## config.mk

```make
export PLATFORM = asap7
export DESIGN_NAME = uart_tx_frame_flat
export DESIGN_NICKNAME = d
export VERILOG_FILES = /design/src/rtl/uart_tx_frame_if.sv /design/src/rtl/uart_tx_frame.sv /design/src/flat_wrapper.sv
export SDC_FILE = /design/constraint.sdc
export NUM_CORES = 1
export LEC_CHECK = 0
export BUFFER_PORTS_ARGS = -buffer_cell BUFx2_ASAP7_75t_R
export CAP_MARGIN = 20
export CORE_UTILIZATION = 34
export CORNER = BC
export CTS_CLUSTER_DIAMETER = 5
export DETAILED_ROUTE_END_ITERATION = 8
export MAX_ROUTING_LAYER = M5
export PLACE_DENSITY = 0.56
export SLEW_MARGIN = 20
export SYNTH_ARGS = -nofsm -noshare
export SYNTH_HDL_FRONTEND = slang
export SYNTH_SLANG_ARGS = --single-unit
```

## constraint.sdc

```tcl
# times in ps, capacitances in fF
create_clock -name clk -period 600 [get_ports clk]
set_input_delay 30 -clock clk [delete_from_list [all_inputs] [get_ports clk]]
set_output_delay 30 -clock clk [all_outputs]
set_load 2 [all_outputs]
```

## src/rtl/uart_tx_frame_if.sv

```systemverilog
// Byte-stream handshake between a producer and uart_tx_frame.
// The producer drives data/valid and sees ready; the transmitter is the slave.
interface uart_tx_frame_if #(
  parameter int DATA_BITS = 8
) ();
  logic [DATA_BITS-1:0] data;
  logic                 valid;
  logic                 ready;

  modport master (output data, output valid, input ready);
  modport slave  (input data, input valid, output ready);
endinterface

```

## src/rtl/uart_tx_frame.sv

```systemverilog
// Parametrised UART transmitter: start bit, DATA_BITS payload (either bit
// order), optional parity, STOP_BITS stop bits, internal baud divider and a
// valid/ready handshake that allows back-to-back frames with no idle gap.
// Optional feature macro: UART_TX_PARITY_EN inserts a parity bit
// (^payload ^ PARITY_ODD) between the payload and the stop bits.
module uart_tx_frame #(
  parameter int DATA_BITS    = 8,
  parameter int STOP_BITS    = 1,
  parameter int CLKS_PER_BIT = 16,
  parameter int LSB_FIRST    = 1,
  parameter int PARITY_ODD   = 0
) (
  input  logic                 clk,
  input  logic                 nReset,
  uart_tx_frame_if.slave       bus,
  output logic                 out,
  output logic                 busy,
  output logic                 done
);

  localparam int BAUD_W = (CLKS_PER_BIT > 1) ? $clog2(CLKS_PER_BIT) : 1;
  localparam int BIT_W  = $clog2(DATA_BITS + 1);

  localparam logic [BAUD_W-1:0] BAUD_LAST = BAUD_W'(CLKS_PER_BIT - 1);
  localparam logic [BIT_W-1:0]  DATA_LAST = BIT_W'(DATA_BITS - 1);
  localparam logic [BIT_W-1:0]  STOP_LAST = BIT_W'(STOP_BITS - 1);

  // Reject illegal configurations at elaboration rather than misbehaving.
  if (DATA_BITS < 5 || DATA_BITS > 9) begin : g_bad_data_bits
    $error("uart_tx_frame: DATA_BITS must be 5..9");
  end
  if (STOP_BITS != 1 && STOP_BITS != 2) begin : g_bad_stop_bits
    $error("uart_tx_frame: STOP_BITS must be 1 or 2");
  end
  if (CLKS_PER_BIT < 1) begin : g_bad_clks
    $error("uart_tx_frame: CLKS_PER_BIT must be >= 1");
  end
  if (PARITY_ODD != 0 && PARITY_ODD != 1) begin : g_bad_parity
    $error("uart_tx_frame: PARITY_ODD must be 0 or 1");
  end

  typedef enum logic [2:0] {
    IDLE,
    START,
    DATA,
`ifdef UART_TX_PARITY_EN
    PARITY,
`endif
    STOP
  } state_t;

  state_t                 state_q, state_d;
  logic [BAUD_W-1:0]      baud_cnt_q, baud_cnt_d;
  logic [BIT_W-1:0]       bit_cnt_q, bit_cnt_d;
  logic [DATA_BITS-1:0]   shift_q, shift_d;
  logic                   out_q, out_d;
  logic                   busy_q, busy_d;
  logic                   done_q, done_d;
`ifdef UART_TX_PARITY_EN
  logic                   parity_q, parity_d;
`endif

  logic bit_end;
  logic ready;
  logic handshake;

  // ready opens in IDLE and in the very last cycle of the last stop bit so a
  // waiting word can start the next frame with no gap.
  assign bit_end   = (baud_cnt_q == BAUD_LAST);
  assign ready     = (state_q == IDLE) ||
                     ((state_q == STOP) && (bit_cnt_q == STOP_LAST) && bit_end);
  assign handshake = bus.valid && ready;

  assign bus.ready = ready;
  assign out       = out_q;
  assign busy      = busy_q;
  assign done      = done_q;

  // Next-state logic; out is derived from the next state so the line is registered.
  always_comb begin
    state_d    = state_q;
    baud_cnt_d = baud_cnt_q;
    bit_cnt_d  = bit_cnt_q;
    shift_d    = shift_q;
    busy_d     = busy_q;
    done_d     = 1'b0;
    out_d      = 1'b1;
`ifdef UART_TX_PARITY_EN
    parity_d   = parity_q;
`endif

    if (state_q != IDLE) begin
      baud_cnt_d = bit_end ? '0 : baud_cnt_q + BAUD_W'(1);
    end

    case (state_q)
      IDLE: begin
        if (handshake) begin
          state_d    = START;
          baud_cnt_d = '0;
          bit_cnt_d  = '0;
          shift_d    = bus.data;
          busy_d     = 1'b1;
`ifdef UART_TX_PARITY_EN
          parity_d   = (^bus.data) ^ 1'(PARITY_ODD);
`endif
        end
      end
      START: begin
        if (bit_end) begin
          state_d   = DATA;
          bit_cnt_d = '0;
        end
      end
      DATA: begin
        if (bit_end) begin
          if (bit_cnt_q == DATA_LAST) begin
            bit_cnt_d = '0;
`ifdef UART_TX_PARITY_EN
            state_d   = PARITY;
`else
            state_d   = STOP;
`endif
          end else begin
            bit_cnt_d = bit_cnt_q + BIT_W'(1);
            if (LSB_FIRST != 0) begin
              shift_d = {1'b0, shift_q[DATA_BITS-1:1]};
            end else begin
              shift_d = {shift_q[DATA_BITS-2:0], 1'b0};
            end
          end
        end
      end
`ifdef UART_TX_PARITY_EN
      PARITY: begin
        if (bit_end) begin
          state_d   = STOP;
          bit_cnt_d = '0;
        end
      end
`endif
      STOP: begin
        if (bit_end) begin
          if (bit_cnt_q == STOP_LAST) begin
            done_d    = 1'b1;
            bit_cnt_d = '0;
            if (handshake) begin
              state_d  = START;
              shift_d  = bus.data;
`ifdef UART_TX_PARITY_EN
              parity_d = (^bus.data) ^ 1'(PARITY_ODD);
`endif
            end else begin
              state_d = IDLE;
              busy_d  = 1'b0;
            end
          end else begin
            bit_cnt_d = bit_cnt_q + BIT_W'(1);
          end
        end
      end
      default: begin
        state_d = IDLE;
      end
    endcase

    case (state_d)
      START:   out_d = 1'b0;
      DATA:    out_d = (LSB_FIRST != 0) ? shift_d[0] : shift_d[DATA_BITS-1];
`ifdef UART_TX_PARITY_EN
      PARITY:  out_d = parity_d;
`endif
      default: out_d = 1'b1;
    endcase
  end

  // State, counters and line register; reset aborts any frame immediately.
  always_ff @(posedge clk or negedge nReset) begin
    if (!nReset) begin
      state_q    <= IDLE;
      baud_cnt_q <= '0;
      bit_cnt_q  <= '0;
      shift_q    <= '0;
      out_q      <= 1'b1;
      busy_q     <= 1'b0;
      done_q     <= 1'b0;
`ifdef UART_TX_PARITY_EN
      parity_q   <= 1'b0;
`endif
    end else begin
      state_q    <= state_d;
      baud_cnt_q <= baud_cnt_d;
      bit_cnt_q  <= bit_cnt_d;
      shift_q    <= shift_d;
      out_q      <= out_d;
      busy_q     <= busy_d;
      done_q     <= done_d;
`ifdef UART_TX_PARITY_EN
      parity_q   <= parity_d;
`endif
    end
  end

endmodule

```

## src/flat_wrapper.sv

```systemverilog
// flat-port wrapper written by rule: the top's interface ports become plain ports
module uart_tx_frame_flat 
#(
  parameter int DATA_BITS    = 8,
  parameter int STOP_BITS    = 1,
  parameter int CLKS_PER_BIT = 16,
  parameter int LSB_FIRST    = 1,
  parameter int PARITY_ODD   = 0
)
  (clk, nReset, out, busy, done, bus_data, bus_valid, bus_ready);
  uart_tx_frame_if #(.DATA_BITS(DATA_BITS)) bus_i ();
  input  logic clk;
  input  logic nReset;
  output logic out;
  output logic busy;
  output logic done;
  input wire logic [$bits(bus_i.data)-1:0] bus_data;
  input wire logic [$bits(bus_i.valid)-1:0] bus_valid;
  output wire logic [$bits(bus_i.ready)-1:0] bus_ready;
  assign bus_i.data = bus_data;
  assign bus_i.valid = bus_valid;
  assign bus_ready = bus_i.ready;
  uart_tx_frame #(.DATA_BITS(DATA_BITS), .STOP_BITS(STOP_BITS), .CLKS_PER_BIT(CLKS_PER_BIT), .LSB_FIRST(LSB_FIRST), .PARITY_ODD(PARITY_ODD)) u_core (.clk(clk), .nReset(nReset), .bus(bus_i), .out(out), .busy(busy), .done(done));
endmodule
```

# Word-level counts from Yosys, hierarchy flattened
# Cells that the tools add are included.
# word_totals
rom_bits	0
memories	0
inputBits	11
ff_bits	22
out_inout_bits	4
mem_bits_rw	0
latchBits	0
# op_classes
n_bitwise	0
reduce_logical	13
shift	0
mul	0
div	0
n_eq_ne	14
magnitude_cmp	0
mux	34
addsub	2
# ops
operator	count
4-bit two-way mux	10
8-bit two-way mux	5
8-bit one-hot mux with 3 select lines	1
3-bit two-way mux	6
4-bit one-hot mux with 4 select lines	1
5-bit AND reduction	3
3-bit one-hot mux with 4 select lines	1
3-bit by 2-bit equality test with 1-bit output, second input constant	3
4-bit by 1-bit adder with 4-bit output, second input constant	2
1-bit two-way mux	8
2-bit by 1-bit inequality test with 1-bit output, second input constant	4
3-bit by 1-bit equality test with 1-bit output, second input constant	2
2-bit inequality test, second input constant	3
3-bit nonzero test	2
4-bit by 3-bit equality test with 1-bit output, second input constant	1
4-bit equality test, second input constant	1
4-bit zero test	1
1-bit one-hot mux with 2 select lines	2
4-bit nonzero test	1
1-bit logical AND	3
3-bit zero test	1
2-bit nonzero test	1
1-bit logical OR	1

# Logic depth before layout (Yosys ltp)
# Gate-level depths: netlist of run 1.
# logic_depth
depth_word	11
mapped_depth	8
ltp_nobuf	6

# Least setup slack after synthesis of run 1
# No wires, ideal clock.
# synth_path
path_type	register to register
start	reg u_core.state_q[1]
end	reg u_core.shift_q[1]
setup_time_ps	6.0
required_time_ps	594.0
setup_slack_ps	396.0
path_stages_with_launch	8
arrival_ps	198.1
path_cell_list	DFFASRHQNx1 -> BUFx6f -> OR5x2 -> AOI211x1 -> OR3x1 -> BUFx6f -> NOR2x1 -> AO221x1
# synth_between
elab_chain_len	9
# synth_lines
item	line_no	source
from (decl)	uart_tx_frame.sv:52	state_t state_q, state_d;
from (signal assigned)	uart_tx_frame.sv:191	state_q <= state_d;
3-bit by 2-bit equality test with 1-bit output	uart_tx_frame.sv:71, uart_tx_frame.sv:96	
1-bit logical AND (2 in a row)	uart_tx_frame.sv:71	((state_q == STOP) && (bit_cnt_q == STOP_LAST) && bit_end);
1-bit logical OR	uart_tx_frame.sv:70	assign ready = (state_q == IDLE) ||
1-bit logical AND	uart_tx_frame.sv:72	assign handshake = bus.valid && ready;
8-bit two-way mux (3 in a row)	--	
8-bit one-hot mux with 3 select lines	uart_tx_frame.sv:96	case (state_q)
to (signal assigned)	uart_tx_frame.sv:194	shift_q <= shift_d;
to (decl)	uart_tx_frame.sv:55	logic [DATA_BITS-1:0] shift_q, shift_d;
# Parallel ways exist; a longest one is shown, timed or not. The select of a mux whose other input is x is not followed.
# A chain may end at the register's enable or synchronous reset.

# Worst setup path after layout of run 1
# layout_path
start	reg u_core.bit_cnt_q[0]
end	out bus_ready
# layout_between
elab_chain_len	4
# layout_lines
item	line_no	source
from (decl)	uart_tx_frame.sv:54	logic [BIT_W-1:0] bit_cnt_q, bit_cnt_d;
from (signal assigned)	uart_tx_frame.sv:193	bit_cnt_q <= bit_cnt_d;
4-bit zero test	uart_tx_frame.sv:71	
1-bit logical AND (2 in a row)	uart_tx_frame.sv:71	
1-bit logical OR	uart_tx_frame.sv:70	
to (decl)	flat_wrapper.sv:19	output wire logic [$bits(bus_i.ready)-1:0] bus_ready;
# Every way passes these cells.

==> metrics.md, run 1 <==
| Metric | Value |
|---|---|
| Status | `finished clean` |
| Most area-consuming cells after synthesis | `DFFASRHQNx1, AO221x1, NOR2x1` |
| Fill cell count | `255` |
| Layout net count | `166` |
| Global Route Usage Sum | `5.75%` |
| Starting Density | `between 30% and 40%` |
| Post-Synthesis Cells | `124` |
| H-Tree Level Count | `1` |
| Final Skew | `2.89 ps` |
| Max frequency | `3810 MHz` |
| Dpl cell area | `20.3 µm²` |
| Clk buf depth | `2` |
| Final ANT Viol Nets | `0` |
| Critical Path End Type | `output pin` |
| Netlist Area Pre-Place | `17.6 µm²` |
| PortBufs | `14` |
| Number of global-route vias before repair | `1,114` |
| Register area share after synthesis | `45.2%` |
| Worst path cell trace | `AND4x1 -> AND4x1 -> NOR2x1 -> INVx1 -> BUFx2` |
| Vias per cell | `5.74` |
| Worst min path class | `in -> async` |
| Setup TNS | `0 ps` |
| Area leader, netlist | `DFFASRHQNx1` |
| Most used cell, CP | `AND4x1` |
| Total number of vias | `between 1,000 and 1,500` |
| CTS tree | `done` |
| Design Area, Final | `20.6 µm²` |
| RSZ-0062 raised after global routing | `false` |
| Top_reg_cell synth | `DFFASRHQNx1` |
| CP max stage delay | `between 60 and 70 ps` |
| Normalized max-slew margin | `about four fifths` |
| First-pass GRT wire length | `approximately 500 µm` |
| Crit path max-delay family | `simple AND/OR/NAND/NOR gates` |
| Post-synthesis area per instance | `0.142 µm²` |
| Dpl hpwl | `224 µm` |
| Pleak | `10.5 nW` |
| Worst skew pair latency | `35 ps` |
| Ys Warns | `1` |
| GR Overflow Total | `0` |
| Yosys reg bits | `21` |
| WP data required | `570 ps` |
| Worst setup SP type | `flop` |
| Root Driver | `BUFx2` |
| Drt wl/cell | `1.40 µm` |
| Gate power share | `6.5%` |
| Multi-input logic area | `8.02 µm²` |
| P per Cell Area | `3220 nW/µm²` |
| Hold Buf Count CTS | `0` |
| Register area | `between 7 and 8 µm²` |
| Asr flop ratio synth | `100%` |
| Routability cong. | `between 0.5 and 0.6` |
| Max Cap Violations | `0` |
| Final setup violation count | `0` |
| Crit Path Category | `reg -> out` |
| Min Hold Slack | `1.62 ps` |
| Final Max Slew Viols | `0` |
| Die Span X | `9.19 µm` |
| CP Max Fanout | `8` |
| Initial DRC Count | `a little over 40` |
| Placed cells | `between 200 and 250` |
| Io pins | `15` |
| Core area | `50.0 µm²` |
| VDD IR-drop max | `0.000679 V` |
| Share of cells above drive strength 1 | `22.1%` |
| Clock sink count | `21` |
| Distinct cells, synth | `29` |
| P&R area growth vs syn | `16.8%` |
| Worst Path Arrival | `about 230 ps` |
| Sw Share | `28.4%` |
| Clock power share | `37.3%` |
| Worst-margin pin slew | `70.3 ps` |
| Synth top area share | `45.2%` |
| Hold violation count in the final report | `0` |
| Seq pwr share | `56.1%` |
| Die Y | `a little over 9 µm` |
| ANT cells | `0` |
| Crit-path slowest cell | `DFFASRHQNx1` |
| DIE AREA | `84.5 µm²` |
| Row Count | `26` |
| # DRC | `0` |
| Cts repair resizes | `0` |
| Cell internal pwr | `0.0000474 W` |
| Router iterations before antenna repair | `3` |
| Post-CTS Setup Repair Bufs | `0` |
| Net Switching | `0.0000188 W` |
| Fin crit period | `between 200 and 300 ps` |
| CTS Buf Count | `3` |
| Fin cells | `206` |
| Crit path buffers/inverters | `2` |
| Clock-pin slew on the worst setup and hold paths | `about 25 ps` |
| Final Cycle Share | `between 40 and 50%` |
| Routed WL | `288 µm` |
| Largest net degree at the start of global routing | `22` |
stage by stage:
| stage | setup WS (ps) | power (W) | util [%] |
|---|---|---|---|
| 2_1_floorplan | 396 | 0.0000403 | - |
| 4_1_cts | 337 | 0.0000668 | 41.1 |
| 6_report | 338 | 0.0000662 | 41.1 |
| 3_3_place_gp | 365 | 0.0000427 | 40.5 |
| 5_1_grt | 328 | 0.0000684 | 41.1 |
| 3_5_place_dp | 360 | 0.0000427 | 40.5 |
logic make-up (layout without fill, tap and decap cells):
kind of cell,count (synthesis),after routing,synth area share (%)
AND/OR/NAND/NOR,45,45,24.7
AO/OA/AOI/OAI,29,29,20.0
flip-flops,21,21,45.2
XOR/XNOR,1,1,0.911
buffers and inverters,27,37,8.95
other,1,21,0.249
state kept, by name, summed over array words and instances (netlist names):
name,flops
u_core.out,1
u_core.baud_cnt_q,4
u_core.done,1
u_core.state_q,2
u_core.busy,1
u_core.shift_q,8
u_core.bit_cnt_q,4
placed cells by master, fill, tap and decap left out, types with 2 or more instances in the layout:
cell,netlist,layout
NOR3x1,2,2
TIEHIx1,1,21
BUFx2,5,18
INVx1,19,19
OR3x1,6,6
OAI22x1,2,2
AO21x1,6,6
OAI21x1,5,5
AO221x1,6,6
NOR2x1,10,10
AND4x1,3,3
AND5x1,2,2
AOI211x1,2,2
AND3x1,2,2
NAND2x1,7,7
AND2x2,8,8
OA21x2,5,5
DFFASRHQNx1,21,21
synth_stat cells (all sizes together), types with 2 or more instances:
cell type  instances
AND3               2
NAND2              7
DFFASRHQN         21
AO221              6
OR3                6
AND5               2
NOR3               2
OA21               5
AO21               6
BUF                8
AOI211             2
INV               19
OAI21              5
OR5                2
OAI22              2
AND4               3
AND2               8
NOR2              10
layout make-up:
type	count	share of cell area, %
well taps	52	7.38
inverters	19	4.04
repair buffers	14	4.96
tie cells	21	4.47
multi-input cells	75	39.0
clock buffers	4	1.42
flip-flops and latches	21	38.7
power groups by stage:
| stage | Combinational [W] | Sequential [W] | Clock, W |
|---|---|---|---|
| 5_1_grt | 0.00000469 | 0.0000372 | 0.0000266 |
| 3_3_place_gp | 0.00000432 | 0.0000384 | 0 |
| 3_5_place_dp | 0.00000434 | 0.0000384 | 0 |
| 4_1_cts | 0.00000434 | 0.0000372 | 0.0000253 |
| 6_report | 0.00000432 | 0.0000372 | 0.0000247 |
| 2_1_floorplan | 0.00000191 | 0.0000384 | 0 |
routing by layer:
metal,routed length (µm),part of all wire [%],vias up,track usage (%)
M1,-,-,461,-
M2,127,44,667,10.6
M3,135,47,46,8.46
M4,18,6.3,8,1.57
M5,7,2.4,0,0.894
M6,0,0,0,-
M7,0,0,-,-
final timing paths:
path / depth (start not counted) / startpoint / end / slack, ps
min: 1 / nReset / u_core.shift_q[7] / 2
max reg2reg: 5 / u_core.state_q[1] / u_core.shift_q[3] / 356
min reg2reg: 1 / u_core.shift_q[0] / u_core.shift_q[0] / 37
min in group clk: 3 / bus_data[7] / u_core.shift_q[7] / 8
max: 5 / u_core.bit_cnt_q[0] / bus_ready / 338
max in group asynchronous: 1 / nReset / u_core.out / 566
(Power assumes the default switching activity.)
==> run 2: changes to the inputs <==
clock period = 250 ps   (was 600 ps; I/O delays follow)
==> run 2 against run 1 <==
Compared with the run above:
- sequential share of layout area is 2.7 points lower
- wire length grew 5.9%
- sequential power is 140% higher
- design area is 7.4% higher
- largest power group unchanged
- critical path depth is the same
- first-iteration DRC count grew 7.3%
- hold slack improved by 0.091 ps
- worst setup slack worse by 320 ps
- combinational power grew to 3.6 times the previous value
- cell count is 8.7% higher
- count of clock-buffer cells in the layout did not move
- die area unchanged
==> metrics.md, run 2 (same netlist as run 1, synthesis figures left out) <==
| Metric | Value |
|---|---|
| Final setup violation count | `0 (unchanged)` |
| Worst min path class | `in -> reg (was in -> async)` |
| DIE AREA | `84.5 µm² (unchanged)` |
| CTS Buf Count | `3 (unchanged)` |
| Reg2reg end | `u_core.shift_q[3] (unchanged)` |
| Starting Density | `35.2% (unchanged)` |
| PortBufs | `14 (unchanged)` |
| GR Overflow Total | `0 (unchanged)` |
| RSZ-0062 raised after global routing | `false (unchanged)` |
| Largest net degree at the start of global routing | `21 (was 22)` |
| Most common cell after layout, fill and taps aside | `BUFx2` |
| Clock power share | `44.5% (was 37.3%)` |
| Status | `finished clean (unchanged)` |
| First-pass GRT wire length | `513 µm (was 501 µm)` |
| Normalized max-slew margin | `78.9% (was 78.0%)` |
| R2R Setup Slk | `36 ps (was 356 ps)` |
| Final Skew | `3.69 ps (was 2.89 ps)` |
| Vias per cell | `5.58 (was 5.74)` |
| Final ANT Viol Nets | `0 (unchanged)` |
| Layout net count | `184 (was 166)` |
| Hold Startpoint | `bus_data[5]` |
| Final Cycle Share | `a little over nine tenths` |
| Seq pwr share | `47.3% (was 56.1%)` |
| Max frequency | `~4300 MHz` |
| Worst-margin pin slew | `67.5 ps (was 70.3 ps)` |
| Io pins | `15 (unchanged)` |
| Die Span X | `9.19 µm (unchanged)` |
| Cts repair resizes | `0 (unchanged)` |
| Gate power share | `8.2% (was 6.5%)` |
| Worst Path Arrival | `222 ps (was 232 ps)` |
| Row Count | `26 (unchanged)` |
| # DRC | `0 (unchanged)` |
| Most flop-heavy register | `u_core.shift_q (unchanged)` |
| Clock-pin slew on the worst setup and hold paths | `29 ps (was 25 ps)` |
| Dpl cell area | `20.4 µm² (was 20.3 µm²)` |
| Max FFs per register | `8 (unchanged)` |
| Hold violation count in the final report | `0 (unchanged)` |
| Share of cells above drive strength 1 | `30.2% (was 22.1%)` |
| Global Route Usage Sum | `6.02% (was 5.75%)` |
| Reg2Reg Depth | `5 (unchanged)` |
| Number of global-route vias before repair | `1,134 (was 1,114)` |
| Total number of vias | `1,250 (was 1,182)` |
| Pleak | `11.7 nW (was 10.5 nW)` |
| Routability cong. | `0.562 (was 0.556)` |
| Routed WL | `305 µm (was 288 µm)` |
| Design Area, Final | `22.1 µm² (was 20.6 µm²)` |
| Fin crit period | `235 ps` |
| Initial DRC Count | `44 (was 41)` |
| Clk buf depth | `2 (unchanged)` |
| Worst skew pair latency | `36 ps (was 35 ps)` |
| Dpl hpwl | `225 µm (was 224 µm)` |
| R2R Path Start | `u_core.state_q[1] (unchanged)` |
| Drt wl/cell | `1.36 µm (was 1.40 µm)` |
| Die Y | `9.19 µm (unchanged)` |
| Largest registers | `u_core.shift_q x8, u_core.baud_cnt_q x4, u_core.bit_cnt_q x4 (unchanged)` |
| ANT cells | `0 (unchanged)` |
| Root Driver | `BUFx2 (unchanged)` |
| VDD IR-drop max | `0.00219 V (was 0.000679 V)` |
| Final Max Slew Viols | `0 (unchanged)` |
| Clock sink count | `21 (unchanged)` |
| Sw Share | `26.1% (was 28.4%)` |
| Worst setup SP type | `flop (unchanged)` |
| H-Tree Level Count | `1 (unchanged)` |
| Final core utilization | `44.1% (was 41.1%)` |
| P per Cell Area | `8550 nW/µm² (was 3220 nW/µm²)` |
| Commonest cells after routing, fill and taps aside | `BUFx2, DFFASRHQNx1, TIEHIx1 (was DFFASRHQNx1, TIEHIx1, INVx1)` |
| CTS tree | `done (unchanged)` |
| Crit Path Category | `reg -> out (unchanged)` |
| Hold depth | `3` |
| Fill cell count | `268 (was 255)` |
| Router iterations before antenna repair | `2 (was 3)` |
| Setup TNS | `0 ps (unchanged)` |
| Core area | `50.0 µm² (unchanged)` |
| Critical Path End Type | `output pin (unchanged)` |
| CP Max Fanout | `6 (was 8)` |
| Max Cap Violations | `0 (unchanged)` |
| Net Switching | `0.0000492 W (was 0.0000188 W)` |
| Hold path endpoint | `u_core.shift_q[5]` |
| P&R area growth vs syn | `25.4% (was 16.8%)` |
| Cell internal pwr | `0.000140 W (was 0.0000474 W)` |
| WP data required | `238 ps (was 570 ps)` |
## run 2: worst max-delay path by stage
stage | from | end | slack [ps] | cells past startpoint
after floorplan | u_core.state_q[1] | u_core.shift_q[1] | 46 | 7
after global placement | u_core.state_q[1] | u_core.shift_q[1] | 37 | 5
after detailed placement | u_core.bit_cnt_q[0] | u_core.shift_q[3] | 36 | 5
after CTS | u_core.bit_cnt_q[0] | bus_ready | 7 | 5
after global routing | u_core.bit_cnt_q[1] | bus_ready | 7 | 5
final | u_core.bit_cnt_q[1] | bus_ready | 15 | 5
## run 2: layer usage
layer | GRT usage (%) | up-vias | wire length, µm
M3 | 8.90 | 58 | 149
M5 | 1.34 | 0 | 8
M4 | 1.19 | 11 | 20
M7 | - | - | 0
M1 | - | 497 | -
M6 | - | 0 | 0
M2 | 11.1 | 684 | 127
## run 2: layout make-up
type	instances	area, µm²	area share (%)
well taps	52	1.52	6.87
clock buffers	4	0.452	2.05
multi-input cells	75	8.02	36.3
repair buffers	32	2.38	10.8
flip-flops and latches	21	7.96	36.1
inverters	19	0.831	3.76
tie cells	21	0.919	4.16
## run 2: critical path, stage by stage (launching register included)
cell	delay (ps)
DFFASRHQNx1	63
AND4x1	36
AND4x1	34
NOR2x1	21
INVx1	14
BUFx2	18
## run 2: timing repair
action | 4_1_cts | 5_1_grt
endpoints found under the setup margin | 0 | 1
hold endpoints to repair | 30 | 2
setup buffers | 0 | 1
hold buffers | 13 | 2
## run 2: through the flow
step                      power (W)  setup WS, ps  instances  hold WS, ps
after global routing       0.000195          6.68        224       0.0931
after detailed placement   0.000103          36.4        204         25.0
after global placement     0.000103          37.1        204         24.8
after CTS                  0.000190          6.81        221         1.36
after floorplan           0.0000967          46.0        144        -13.3
final                      0.000189          15.5        224         1.71
## run 2: power by group through the flow
stage,logic (W),clock network (W),registers [W]
6_report,0.0000154,0.0000841,0.0000892
5_1_grt,0.0000165,0.0000894,0.0000892
3_5_place_dp,0.0000104,0,0.0000922
3_3_place_gp,0.0000104,0,0.0000921
2_1_floorplan,0.00000457,0,0.0000922
4_1_cts,0.0000149,0.0000855,0.0000892
==> run 3: changes to the inputs <==
CORE_UTILIZATION = 45   (was 34)
PLACE_DENSITY = 0.69   (was 0.56)
SETUP_SLACK_MARGIN = 40.0   (was default)
==> run 3 against run 2 <==
Compared with the run above:
- hold slack lost 1.1 ps
- die area shrank 19%
- flip-flop and latch count is the same
- worst setup slack gained 27 ps
- critical path depth grew 1
==> metrics.md, run 3 (same netlist as run 1, synthesis figures left out) <==
| Metric | Value |
|---|---|
| DIE AREA | `68.1 µm² (was 84.5 µm²)` |
| Worst skew pair latency | `35 ps (was 36 ps)` |
| First-pass GRT wire length | `574 µm (was 513 µm)` |
| Initial DRC Count | `29 (was 44)` |
| Seq pwr share | `47.7% (was 47.3%)` |
| Clock-pin slew on the worst setup and hold paths | `28 ps (was 29 ps)` |
| Worst-margin pin slew | `64.7 ps (was 67.5 ps)` |
| Sw Share | `25.8% (was 26.1%)` |
| Max FFs per register | `8 (unchanged)` |
| GR Overflow Total | `0 (unchanged)` |
| Clk buf depth | `2 (unchanged)` |
| Die Y | `8.25 µm (was 9.19 µm)` |
| Routability cong. | `0.527 (was 0.562)` |
| Setup TNS | `0 ps (unchanged)` |
| RSZ-0062 raised after global routing | `true (was false)` |
| Max frequency | `4810 MHz (was 4260 MHz)` |
| Final ANT Viol Nets | `0 (unchanged)` |
| Die Span X | `8.25 µm (was 9.19 µm)` |
| Status | `finished clean (unchanged)` |
| Cell internal pwr | `0.000139 W (was 0.000140 W)` |
| Crit Path Category | `reg -> reg (was reg -> out)` |
| Min Hold Slack | `0.600 ps (was 1.71 ps)` |
| Final core utilization | `61.8% (was 44.1%)` |
| Fill cell count | `198 (was 268)` |
| Clock power share | `44.4% (was 44.5%)` |
| Wire length on M2 | `127 µm (unchanged)` |
| WP data required | `273 ps (was 238 ps)` |
| Total number of vias | `1,306 (was 1,250)` |
| Core area | `36.9 µm² (was 50.0 µm²)` |
| Routed WL | `343 µm (was 305 µm)` |
| Root Driver | `BUFx2 (unchanged)` |
| Starting Density | `47.7% (was 35.2%)` |
| CP Max Fanout | `5 (was 6)` |
| Most flop-heavy register | `u_core.shift_q (unchanged)` |
| Pleak | `13.4 nW (was 11.7 nW)` |
| Most common cell after layout, fill and taps aside | `BUFx2 (unchanged)` |
| Worst min path class | `in -> async (was in -> reg)` |
| Worst setup SP type | `flop (unchanged)` |
| Worst path cell trace | `BUFx3 -> OR4x2 -> OR5x1 -> AND4x1 -> NAND3x1 -> OA21x2 (was AND4x1 -> AND4x1 -> NOR2x1 -> INVx1 -> BUFx2)` |
| Max Cap Violations | `0 (unchanged)` |
| PortBufs | `14 (unchanged)` |
| Global Route Usage Sum | `8.71% (was 6.02%)` |
| Largest registers | `u_core.shift_q x8, u_core.baud_cnt_q x4, u_core.bit_cnt_q x4 (unchanged)` |
| Dpl hpwl | `244 µm (was 225 µm)` |
| CTS tree | `done (unchanged)` |
| Vias per cell | `5.78 (was 5.58)` |
| Row Count | `22 (was 26)` |
| ANT cells | `0 (unchanged)` |
| Share of cells above drive strength 1 | `35.7% (was 30.2%)` |
| # DRC | `0 (unchanged)` |
| VDD IR-drop max | `0.00265 V (was 0.00219 V)` |
| Layout net count | `194 (was 184)` |
| Clock sink count | `21 (unchanged)` |
| Net Switching | `0.0000483 W (was 0.0000492 W)` |
| Crit-path slowest cell | `DFFASRHQNx1 (unchanged)` |
| Final Skew | `3.27 ps (was 3.69 ps)` |
| P per Cell Area | `8200 nW/µm² (was 8550 nW/µm²)` |
| Hold violation count in the final report | `0 (unchanged)` |
| CTS Buf Count | `3 (unchanged)` |
| Critical Path End Type | `flop (was output pin)` |
| Router iterations before antenna repair | `4 (was 2)` |
| CP max stage delay | `53 ps (was 63 ps)` |
| Commonest cells after routing, fill and taps aside | `BUFx2, DFFASRHQNx1, TIEHIx1 (unchanged)` |
| Final Max Slew Viols | `0 (unchanged)` |
| M4 WL | `25 µm (was 20 µm)` |
| Gate power share | `7.9% (was 8.2%)` |
| Worst Path Arrival | `230 ps (was 222 ps)` |
| Final setup violation count | `0 (unchanged)` |
| M3 wire length | `177 µm (was 149 µm)` |
| H-Tree Level Count | `1 (unchanged)` |
| Fin crit period | `208 ps (was 235 ps)` |
| Largest net degree at the start of global routing | `21 (unchanged)` |
| Normalized max-slew margin | `79.8% (was 78.9%)` |
| Final Cycle Share | `83.1% (was 93.8%)` |
| Io pins | `15 (unchanged)` |
| Number of global-route vias before repair | `1,268 (was 1,134)` |
| Drt wl/cell | `1.52 µm (was 1.36 µm)` |
| P&R area growth vs syn | `29.6% (was 25.4%)` |
==> run 3: cell types whose count changed in the layout (fill, tap and decap cells not counted) <==
cell	change
AND4x1	-2
OR4x1	-1
BUFx3	+13
OR4x2	+1
BUFx2	-3
AND4x2	+2
==> run 3: path summary, 6_finish.rpt <==
path	from	end	slack (ps)	cells past startpoint
hold / removal	nReset	u_core.out	0.6	4
setup / recovery	u_core.baud_cnt_q[1]	u_core.out	42	6
setup reg to reg	u_core.baud_cnt_q[1]	u_core.out	42	6
max in group asynchronous	nReset	u_core.done	201	5
min in group clk	bus_data[7]	u_core.shift_q[7]	2	4
hold reg to reg	u_core.shift_q[0]	u_core.shift_q[0]	38	1
==> run 3: repair_timing <==
action                                  in CTS  in global routing
pin swaps                                    1                  2
endpoints found under the hold margin       29                  0
hold buffers                                12                  0
resized for setup                            0                  3
endpoints found under the setup margin       8                  8
cloned                                       0                  0
setup buffers                               13                  2
==> run 3: layout make-up <==
| class | count | area (µm²) | area share, % |
|---|---|---|---|
| inverter | 19 | 0.831 | 3.64 |
| tap | 44 | 1.28 | 5.63 |
| timing repair buffer | 42 | 3.30 | 14.5 |
| multi-input combinational | 75 | 8.06 | 35.4 |
| sequential | 21 | 7.96 | 34.9 |
| clock buffer | 4 | 0.452 | 1.98 |
| tie | 21 | 0.919 | 4.03 |
==> run 3: routing by layer <==
layer  vias to the layer above  share of wire [%]  GRT usage, %
M1                         517                  -             -
M5                           0                3.2          1.80
M7                           -                  0             -
M3                          72                 52          14.5
M2                         705                 37          14.6
M4                          12                7.3          1.41
M6                           0                  0             -
==> run 3: worst max-delay path, delay by kind of cell (launching register included) <==
family / cells / cell delay [ps]
AO/OA/AOI/OAI: 1 / 17
buffers and inverters: 1 / 19
flip-flops: 1 / 53
AND/OR/NAND/NOR: 4 / 104
==> run 3: power groups by stage <==
stage	sequential, W	clock, W	combinational (W)
finish	0.0000892	0.0000832	0.0000148
global route	0.0000892	0.0000862	0.0000156
CTS	0.0000892	0.0000841	0.0000146
detailed placement	0.0000921	0	0.0000104
global placement	0.0000921	0	0.0000103
floorplan	0.0000922	0	0.00000457
==> run 3: stage by stage <==
stage          setup slack [ps]  total power, W  instances  area, µm²
6_report                   42.3        0.000187        226       22.8
5_1_grt                    37.9        0.000191        226       22.8
4_1_cts                    40.2        0.000188        224       22.6
3_5_place_dp               34.4        0.000103        195       20.1
3_3_place_gp               37.9        0.000102        195       20.1
2_1_floorplan              46.0       0.0000967        144       18.5
